--- config.mk ---
export PLATFORM = asap7
export DESIGN_NAME = frame_sequencer
export DESIGN_NICKNAME = d
export VERILOG_FILES = /design/src/rtl/frame_sequencer.sv
export SDC_FILE = /design/constraint.sdc
export NUM_CORES = 1
export LEC_CHECK = 0
export BUFFER_PORTS_ARGS = -buffer_cell BUFx2_ASAP7_75t_R
export CAP_MARGIN = 40
export CORE_MARGIN = 1
export CORE_UTILIZATION = 62
export CORNER = WC
export CTS_CLUSTER_SIZE = 12
export DETAILED_ROUTE_END_ITERATION = 16
export GPL_TIMING_DRIVEN = 0
export PLACE_DENSITY = 0.94
export SKIP_CTS_REPAIR_TIMING = 1
export SLEW_MARGIN = 20
export SYNTH_ARGS = -nofsm -noshare
export SYNTH_HDL_FRONTEND = slang
export SYNTH_SLANG_ARGS = --single-unit
--- constraint.sdc ---
# times in ps, capacitances in fF
create_clock -name clk -period 1080 [get_ports clk]
set_clock_uncertainty 10 [all_clocks]
set_input_delay 162 -clock clk [delete_from_list [all_inputs] [get_ports clk]]
set_output_delay 162 -clock clk [all_outputs]
set_load 2 [all_outputs]
--- src/rtl/frame_sequencer.sv ---
// Frame-level sequencer: vertical blank, per-line horizontal blank and active data with row/col/pix_addr counters.
// Define CONTINUOUS_MODE_EN to make frames repeat back-to-back until abort.
module frame_sequencer #(
    parameter int IM_WIDTH    = 768,
    parameter int IM_HEIGHT   = 512,
    parameter int PIX_PER_CLK = 3,
    parameter int VSYNC_DELAY = 100,
    parameter int HSYNC_DELAY = 160
) (
    input  logic        clk,
    input  logic        Reset,
    input  logic        start_req,
    input  logic [1:0]  op_sel,
    input  logic        abort,
    input  logic        ds_ready,
    output logic        busy,
    output logic [1:0]  op_active,
    output logic        Vsync,
    output logic        Hsync,
    output logic [9:0]  row,
    output logic [10:0] col,
    output logic [18:0] pix_addr,
    output logic        frame_done
);

    typedef enum logic [2:0] {
        S_IDLE,
        S_VSYNC,
        S_HSYNC,
        S_DATA,
        S_DONE
    } state_t;

    localparam logic [10:0] LAST_COL = 11'(IM_WIDTH - PIX_PER_CLK);
    localparam logic [9:0]  LAST_ROW = 10'(IM_HEIGHT - 1);
    localparam logic [10:0] COL_STEP = 11'(PIX_PER_CLK);
    localparam logic [18:0] PIX_STEP = 19'(PIX_PER_CLK);
    localparam logic [8:0]  VS_LAST  = 9'(VSYNC_DELAY);
    localparam logic [8:0]  HS_LAST  = 9'(HSYNC_DELAY);

    state_t      r_state;
    logic [8:0]  r_blank;
    logic [1:0]  r_op;
    logic [9:0]  r_row;
    logic [10:0] r_col;
    logic [18:0] r_pix;

    logic w_line_end;
    logic w_last_line;

    assign w_line_end  = (r_col == LAST_COL);
    assign w_last_line = (r_row == LAST_ROW);

    // Abort outranks every other transition and leaves op_active untouched.
    always_ff @(posedge clk or posedge Reset) begin
        if (Reset) begin
            r_state <= S_IDLE;
            r_blank <= '0;
            r_op    <= '0;
            r_row   <= '0;
            r_col   <= '0;
            r_pix   <= '0;
        end else if (abort && (r_state != S_IDLE)) begin
            r_state <= S_IDLE;
            r_blank <= '0;
            r_row   <= '0;
            r_col   <= '0;
            r_pix   <= '0;
        end else begin
            case (r_state)
                S_IDLE: begin
                    if (start_req) begin
                        r_op    <= op_sel;
                        r_blank <= '0;
                        r_row   <= '0;
                        r_col   <= '0;
                        r_pix   <= '0;
                        r_state <= S_VSYNC;
                    end
                end
                S_VSYNC: begin
                    if (r_blank == VS_LAST) begin
                        r_blank <= '0;
                        r_state <= S_HSYNC;
                    end else begin
                        r_blank <= r_blank + 9'd1;
                    end
                end
                S_HSYNC: begin
                    if (r_blank == HS_LAST) begin
                        r_blank <= '0;
                        r_state <= S_DATA;
                    end else begin
                        r_blank <= r_blank + 9'd1;
                    end
                end
                S_DATA: begin
                    // Without ds_ready the same pixel group is simply re-presented.
                    if (ds_ready) begin
                        r_pix <= r_pix + PIX_STEP;
                        if (w_line_end) begin
                            r_col <= '0;
                            if (w_last_line) begin
                                r_state <= S_DONE;
                            end else begin
                                r_row   <= r_row + 10'd1;
                                r_state <= S_HSYNC;
                            end
                        end else begin
                            r_col <= r_col + COL_STEP;
                        end
                    end
                end
                S_DONE: begin
`ifdef CONTINUOUS_MODE_EN
                    r_op    <= op_sel;
                    r_blank <= '0;
                    r_row   <= '0;
                    r_col   <= '0;
                    r_pix   <= '0;
                    r_state <= S_VSYNC;
`else
                    r_state <= S_IDLE;
`endif
                end
                default: r_state <= S_IDLE;
            endcase
        end
    end

    assign busy       = (r_state != S_IDLE);
    assign Vsync      = (r_state == S_VSYNC);
    assign Hsync      = (r_state == S_DATA);
    assign frame_done = (r_state == S_DONE);
    assign op_active  = r_op;
    assign row        = r_row;
    assign col        = r_col;
    assign pix_addr   = r_pix;

endmodule

==> summary.txt, run 1 <==
status -> complete, no violations
gp weighted congestion -> 0.550
first-pass GRT wire length -> 1.40 mm
Max Slew Vio Count -> 0
Yosys cell types -> 35
vias per cell -> 6.55
top cells by area, synth -> DFFASRHQNx1, INVx1, OAI21x1
CP endpoint kind -> primary output
drt initial violations -> 63
slew at the pin with the worst max-slew slack -> 120 ps
power per cell area -> 2350 nW/um^2
Post-Synthesis Cell Area -> 46.1 sq um
Worst-path clk slew -> 73 ps
Final Hold Fails -> 0
Congestion Overflow GR -> 0
largest net degree at the start of global routing -> 24
DIE HEIGHT -> 10.6 um
Finish-stage setup viols -> 0
commonest non-fill, non-tap cell in the layout -> BUFx2
number of global-route vias before repair -> 3135
sequential element share of the synthesized area -> 44.4%
Setup crit start kind -> flop
maximum fanout along the worst path -> 10
Die ar. -> 113 sq um
# port buffers -> 52
Setup Slack @ Placement -> 535 ps
wire per inst -> 1.62 um
Post-synth top flop -> DFFASRHQNx1
final worst slack -> 533 ps
chip width -> 10.6 um
H-tree Lvls -> 2
commonest non-fill, non-tap cells in the layout -> BUFx2, DFFASRHQNx1, TIEHIx1, INVx1, AND3x1
Worst R2R End -> r_blank[8]
worst reg2reg path depth -> 7
worst IR drop on VDD -> 995 uV
Core Box Area -> 71.9 sq um
Critical Path RT -> 908 ps
FF-to-FF Start -> r_state[2]
crit share post-route -> 50.7%
Initial Util -> 64.1%
Sequential Power Share -> 29.6%
placed insts -> 502
maxcap violations -> 0
post-synth top area cell -> DFFASRHQNx1
Leakage -> 643 nW
DR pass1 iterations -> 4
synthesized area per cell -> 0.138 sq um
Cells after Synth -> 333
WHS -> 62.8 ps
Rows -> 31
CTS Buf Count -> 5
min cycle time layout -> 547 ps
worst setup path class -> flop to primary output
Async SR Flop Fraction -> 100%
yosys warns -> 1
CTS root buffer -> BUFx2
Max-slew headroom -> 62.6%
RSZ-0062 raised after global routing -> false
Min-Delay Path Class -> primary input to async pin
GRT Total Usage -> 9.42%
Comb power frac -> 51.8%
nets -> 454
Setup TNS -> 0 ps
drc violations -> 0
total number of vias -> 3342
clock tree buffer depth -> 2
Routed Wire Length -> 828 um
Area Growth Syn to Fin -> 20.2%
Switching Share -> 43.2%
final cell count without fillers -> 510
share of cells above drive strength 1 -> 34.6%
final antenna-violating net count -> 0
CTS tree -> done
register-to-register setup slack -> 562 ps
fillers -> 368
Switch Pwr -> 0.0563 mW
Clock power frac -> 18.6%
Fmax -> 1830 MHz
Int Pwr -> 0.0734 mW
Ports -> 53
Post-DP HPWL -> 655 um
Seq cells post-synth -> 54
Yosys top cell area share -> 44.4%
WP data arrival -> 375 ps
clock sink count -> 54
antenna diode count -> 0
Clock Latency Late Sink -> 90 ps
==> state kept, by name (all words and copies together) (netlist names) <==
register   cells
col           11
op_active      2
pix_addr      19
r_blank        9
r_state        3
row           10
==> cells by family after synthesis <==
| kind of cell | count (synthesis) | synth area share (%) |
|---|---|---|
| AO/OA/AOI/OAI | 70 | 17.3 |
| AND/OR/NAND/NOR | 127 | 25.6 |
| flip-flops | 54 | 44.4 |
| buffers and inverters | 71 | 9.08 |
| other | 1 | 0.0949 |
| XOR/XNOR | 10 | 3.51 |
==> metrics by stage <==
stage | util [%] | cell area (sq um) | power (mW)
after floorplan | - | 48.4 | 0.0943
after CTS | 77.1 | 55.4 | 0.130
after detailed placement | 75.9 | 54.6 | 0.107
final | 77.1 | 55.4 | 0.130
after global placement | 75.1 | 54.0 | 0.105
after global routing | 77.1 | 55.4 | 0.135
==> power groups by stage <==
stage | combinational [mW] | sequential [mW] | clock [mW]
after floorplan | 0.0554 | 0.0389 | 0
after global placement | 0.0659 | 0.0394 | 0
after detailed placement | 0.0671 | 0.0395 | 0
after CTS | 0.0673 | 0.0385 | 0.0242
after global routing | 0.0707 | 0.0389 | 0.0253
final | 0.0676 | 0.0386 | 0.0242
==> layout make-up <==
cell class	instances	area (sq um)	area share, %
sequential	54	20.5	37.0
tap	62	1.81	3.26
clock inverter	1	0.0875	0.158
buffer	19	1.88	3.40
timing repair buffer	54	4.32	7.79
multi-input combinational	207	21.4	38.6
inverter	52	2.33	4.21
clock buffer	7	0.744	1.34
tie	54	2.36	4.26
==> critical path, stage by stage, from the launching register on <==
cell	delay, ps
DFFASRHQNx1	124
BUFx2	61
NAND2x1	41
NOR2x1	23
BUFx2	38
==> metal layers <==
| layer | wire, um | up-vias | global-route usage [%] |
|---|---|---|---|
| M4 | 90 | 38 | 2.79 |
| M5 | 29 | 0 | 2.42 |
| M2 | 288 | 1793 | 20.8 |
| M3 | 420 | 230 | 19.8 |
| M1 | - | 1281 | - |
| M7 | 0 | - | 0 |
| M6 | 0 | 0 | 0 |
==> worst max path at each step <==
stage               start           to  slack, ps  depth (start not counted)
2_1_floorplan  r_state[0]   r_blank[8]        602                          8
3_3_place_gp        abort  pix_addr[4]        540                          7
3_5_place_dp        abort       row[1]        535                          7
4_1_cts        r_state[1]   frame_done        534                          4
5_1_grt        r_state[1]   frame_done        519                          4
6_report       r_state[1]   frame_done        533                          4
==> cell usage after synthesis (3+ instances only) <==
library cell and number:
DFFASRHQNx1 54, INVx1 51, AND3x1 25, AND2x2 19, OAI21x1 19, OR3x1 19, AO21x1 18, OR2x2 17
NAND2x1 13, OR4x1 12, NOR2x1 10, BUFx2 9, OA21x2 9, XNOR2x2 7, BUFx6f 6, OA211x2 6
AO22x2 5, AOI21x1 5, BUFx3 4, OR5x1 4, AND4x1 3, AO32x1 3
(Power assumes the default switching activity.)
==> run 2, diff against run 1 <==
Settings changed: CORE_UTILIZATION 62 to 58, PLACE_DENSITY 0.94 to 0.89.
Clock period 1080 ps to 555 ps, I/O delays scaled along.
==> run 2 against run 1 <==
Effect of this change: via count grew 1.7%; sequential power grew 94%; cell count grew 0.59%; count of clock-buffer cells in the layout grew 1; cell area grew 0.26%; clock power grew 92%.
==> summary.txt, run 2 (synthesized netlist as in run 1, its figures left out) <==
status -> complete, no violations
CP max stage delay -> 118 ps
max layer used -> M5
WP data arrival -> 569 ps
gp weighted congestion -> 0.552
Setup TNS -> 0 ps
Finish-stage setup viols -> 0
worst IR drop on VDD -> 2110 uV
Ports -> 53
# port buffers -> 52
min cycle time layout -> 516 ps
Max Slew Vio Count -> 0
H-tree Lvls -> 2
WL M3 -> 427 um
worst setup path class -> flop to flop
Congestion Overflow GR -> 0
Min-Delay Path Class -> primary input to flop
CP endpoint kind -> flop
GRT Total Usage -> 8.58%
Core Box Area -> 76.5 sq um
Die ar. -> 119 sq um
commonest non-fill, non-tap cells in the layout -> BUFx2, DFFASRHQNx1, TIEHIx1, INVx1, AND3x1
Max-slew headroom -> 64.8%
Area Growth Syn to Fin -> 20.5%
drc violations -> 0
Clock Latency Late Sink -> 87 ps
DR pass1 iterations -> 4
final antenna-violating net count -> 0
chip width -> 10.9 um
nets -> 455
Post-DP HPWL -> 650 um
WHS -> 10.5 ps
CTS Buf Count -> 5
largest net degree at the start of global routing -> 26
number of flip-flops in the largest register -> 19
drt initial violations -> 76
wl on M2 -> 292 um
Rows -> 32
Initial Util -> 60.2%
maximum fanout along the worst path -> 10
Critical Path RT -> 608 ps
worst path cell trace -> BUFx2 -> OA21x2 -> OAI22x1 -> OR4x1 -> OR3x1 -> XOR2x2 -> AND2x2
Routed Wire Length -> 834 um
DIE HEIGHT -> 10.9 um
number of global-route vias before repair -> 3049
slowest CP cell -> DFFASRHQNx1
vias per cell -> 6.62
wire per inst -> 1.63 um
slew at the pin with the worst max-slew slack -> 113 ps
RSZ-0062 raised after global routing -> false
Worst-path clk slew -> 73 ps
crit share post-route -> 92.9%
first-pass GRT wire length -> 1.38 mm
clock sink count -> 54
share of cells above drive strength 1 -> 34.7%
total number of vias -> 3398
commonest non-fill, non-tap cell in the layout -> BUFx2
clock tree buffer depth -> 2
maxcap violations -> 0
Setup crit start kind -> flop
Fmax -> 1940 MHz
antenna diode count -> 0
CTS root buffer -> BUFx2
CTS tree -> done
Leakage -> 644 nW
power per cell area -> 4540 nW/um^2
M4 wire length -> 90 um
Final Hold Fails -> 0
==> run 2: layout make-up <==
| cell class | count | area [sq um] |
|---|---|---|
| inverter | 52 | 2.33 |
| multi-input combinational | 207 | 21.4 |
| sequential | 54 | 20.5 |
| tap | 64 | 1.87 |
| buffer | 19 | 1.88 |
| timing repair buffer | 55 | 4.42 |
| clock buffer | 8 | 0.816 |
| fill | 395 | 21.0 |
| tie | 54 | 2.36 |
==> run 2: through the flow <==
step / instance area, sq um / power, mW / instances / utilization [%] / worst slack [ps]
finish: 55.5 / 0.252 / 513 / 72.6 / 39.2
global route: 55.5 / 0.262 / 513 / 72.6 / 29.0
floorplan: 48.4 / 0.183 / 386 / - / 77.4
detailed placement: 54.6 / 0.207 / 504 / 71.4 / 54.7
CTS: 55.5 / 0.252 / 512 / 72.5 / 39.7
global placement: 54.1 / 0.204 / 502 / 70.7 / 58.0
==> run 2: path summary, 6_finish.rpt <==
path                       startpoint  slack, ps      endpoint  cells after the start
setup / recovery           r_state[2]         39    r_blank[8]                      7
hold / removal              op_sel[1]         11  op_active[1]                      2
setup reg to reg           r_state[2]         39    r_blank[8]                      7
hold reg to reg                col[6]         85        col[6]                      1
max in group asynchronous       Reset        422  op_active[1]                      4
min in group asynchronous       Reset         11   pix_addr[8]                      3
==> run 2: metal layers <==
layer  vias to the layer above  GRT usage (%)
M1                        1284              -
M2                        1825           19.8
M3                         250           17.5
M4                          39           2.47
M5                           0           2.19
M6                           0              0
M7                           -              0
==> run 2: report_power, final <==
group          switching, mW  total [mW]  internal (mW)
clock                 0.0271      0.0464         0.0193
sequential           0.00794      0.0749         0.0669
combinational         0.0730       0.131         0.0573
total                  0.108       0.252          0.144
==> run 2: critical path, delay by kind of cell, from the launching register on <==
family	cells	cell delay (ps)
AOI/OAI and AO/OA	2	77
DFF	1	118
xor gates and xnor gates	1	53
buffers and inverters	1	64
and+or+nand+nor	3	168
==> run 3, diff against run 2 <==
Settings changed: REMOVE_ABC_BUFFERS from default to 1, SETUP_SLACK_MARGIN from default to 30.0.
==> run 3 against run 2 <==
Effect of this change: worst hold slack lost 0.65 ps; non-clock buffer count increased by 3; critical path depth unchanged; combinational power hardly changed; cell area increased by 0.13%; total power rose by 1.6%; utilization increased by 0.095 points; largest cell class unchanged.
==> summary.txt, run 3 (synthesized netlist as in run 1, its figures left out) <==
status -> complete, no violations
WP data arrival -> 585 ps
share of cells above drive strength 1 -> 35.3%
CTS root buffer -> BUFx2
H-tree Lvls -> 2
maximum fanout along the worst path -> 8
CP max stage delay -> 136 ps
Design Power -> 0.256 mW
Min-Delay Path Class -> primary input to async pin
most frequent CP cell -> AO21x1
vias per cell -> 6.50
final antenna-violating net count -> 0
fillers -> 375
slowest CP cell -> DFFASRHQNx1
fin area -> 55.6 sq um
placed insts -> 485
chip width -> 10.9 um
dpl cell area -> 52.7 sq um
worst IR drop on VDD -> 2020 uV
worst path cell trace -> BUFx3 -> NAND2x1 -> AO22x2 -> AO21x1 -> AND3x1 -> AND5x1 -> AO21x1
RSZ-0062 raised after global routing -> true
clock tree buffer depth -> 2
Area Growth Syn to Fin -> 20.7%
Final Hold Fails -> 0
drc violations -> 0
wl on M2 -> 297 um
Fmax -> 1920 MHz
crit share post-route -> 93.9%
clock sink count -> 54
power per cell area -> 4610 nW/um^2
antenna diode count -> 0
Post-DP HPWL -> 627 um
Max Slew Vio Count -> 0
slew at the pin with the worst max-slew slack -> 113 ps
number of global-route vias before repair -> 2997
commonest non-fill, non-tap cell in the layout -> BUFx2
first-pass GRT wire length -> 1.35 mm
nets -> 459
maxcap violations -> 0
Leakage -> 630 nW
DIE HEIGHT -> 10.9 um
CTS Buf Count -> 5
Initial Util -> 60.2%
wire per inst -> 1.66 um
Ports -> 53
largest net degree at the start of global routing -> 23
Routed Wire Length -> 856 um
min cycle time layout -> 521 ps
WL M3 -> 438 um
number of flip-flops in the largest register -> 19
Core Box Area -> 76.5 sq um
worst setup path class -> flop to flop
family with the most delay on the worst path -> simple AND/OR/NAND/NOR gates
Setup crit start kind -> flop
# port buffers -> 52
Finish-stage setup viols -> 0
commonest non-fill, non-tap cells in the layout -> BUFx2, DFFASRHQNx1, TIEHIx1, INVx1, AND3x1
crit path buf inv count -> 1
final cell count without fillers -> 517
Max-slew headroom -> 64.6%
Congestion Overflow GR -> 0
CTS tree -> done
gp weighted congestion -> 0.545
Worst-path clk slew -> 77 ps
Critical Path RT -> 619 ps
total number of vias -> 3363
CP endpoint kind -> flop
Clock Latency Late Sink -> 91 ps
drt initial violations -> 80
DR pass1 iterations -> 4
M4 wire length -> 99 um
GRT Total Usage -> 8.39%
Rows -> 32
Die ar. -> 119 sq um
-- run 3: cell count changes in the layout (fill, tap and decap cells not counted), sizes merged --
cell,before,now
AOI21,5,6
BUF,82,84
INV,52,53
-- run 3: layout make-up --
class | instances | area [sq um] | share of cell area [%]
Clock inverter | 1 | 0.0875 | 0.157
Multi-Input combinational cell | 208 | 21.5 | 38.7
Inverter | 52 | 2.33 | 4.20
Tap cell | 64 | 1.87 | 3.36
Timing Repair Buffer | 77 | 6.23 | 11.2
Tie cell | 54 | 2.36 | 4.25
Sequential cell | 54 | 20.5 | 36.8
Clock buffer | 7 | 0.744 | 1.34
-- run 3: metal layers --
layer	vias to the layer above	part of all wire (%)	track usage (%)
M1	1293	-	-
M2	1812	35	18.9
M3	225	51	17.3
M4	33	12	3.08
M5	0	2.3	1.74
M6	0	0	0
M7	-	0	0
-- run 3: worst min-delay path: stages --
cell and delay, ps:
BUFx2 23, BUFx2 29, INVx3 32
-- run 3: stage by stage --
step                      hold slack, ps  setup WS, ps  TNS (ps)  util [%]
final                               9.89          34.0         0      72.7
after global routing                8.19          26.4         0      72.7
after CTS                          -15.2         -37.0      -238      70.0
after detailed placement            88.3         -27.0     -95.3      68.9
after global placement              84.0         -22.4     -66.9      68.2
after floorplan                     80.0          18.1         0         -
-- run 3: report_power, final --
| part | switching (mW) | leakage (nW) | internal [mW] |
|---|---|---|---|
| sequential | 0.00864 | 100 | 0.0669 |
| clock | 0.0282 | 13.7 | 0.0188 |
| combinational | 0.0743 | 516 | 0.0586 |
| total | 0.111 | 630 | 0.144 |
-- run 3: final timing paths --
check | from | end | slack, ps | cells after the start
setup / recovery | r_state[0] | pix_addr[18] | 34 | 7
hold / removal | Reset | pix_addr[4] | 10 | 3
setup reg to reg | r_state[0] | pix_addr[18] | 34 | 7
hold reg to reg | col[6] | col[6] | 85 | 1
max in group asynchronous | Reset | r_blank[6] | 419 | 4
min in group clk | op_sel[0] | op_active[0] | 26 | 3
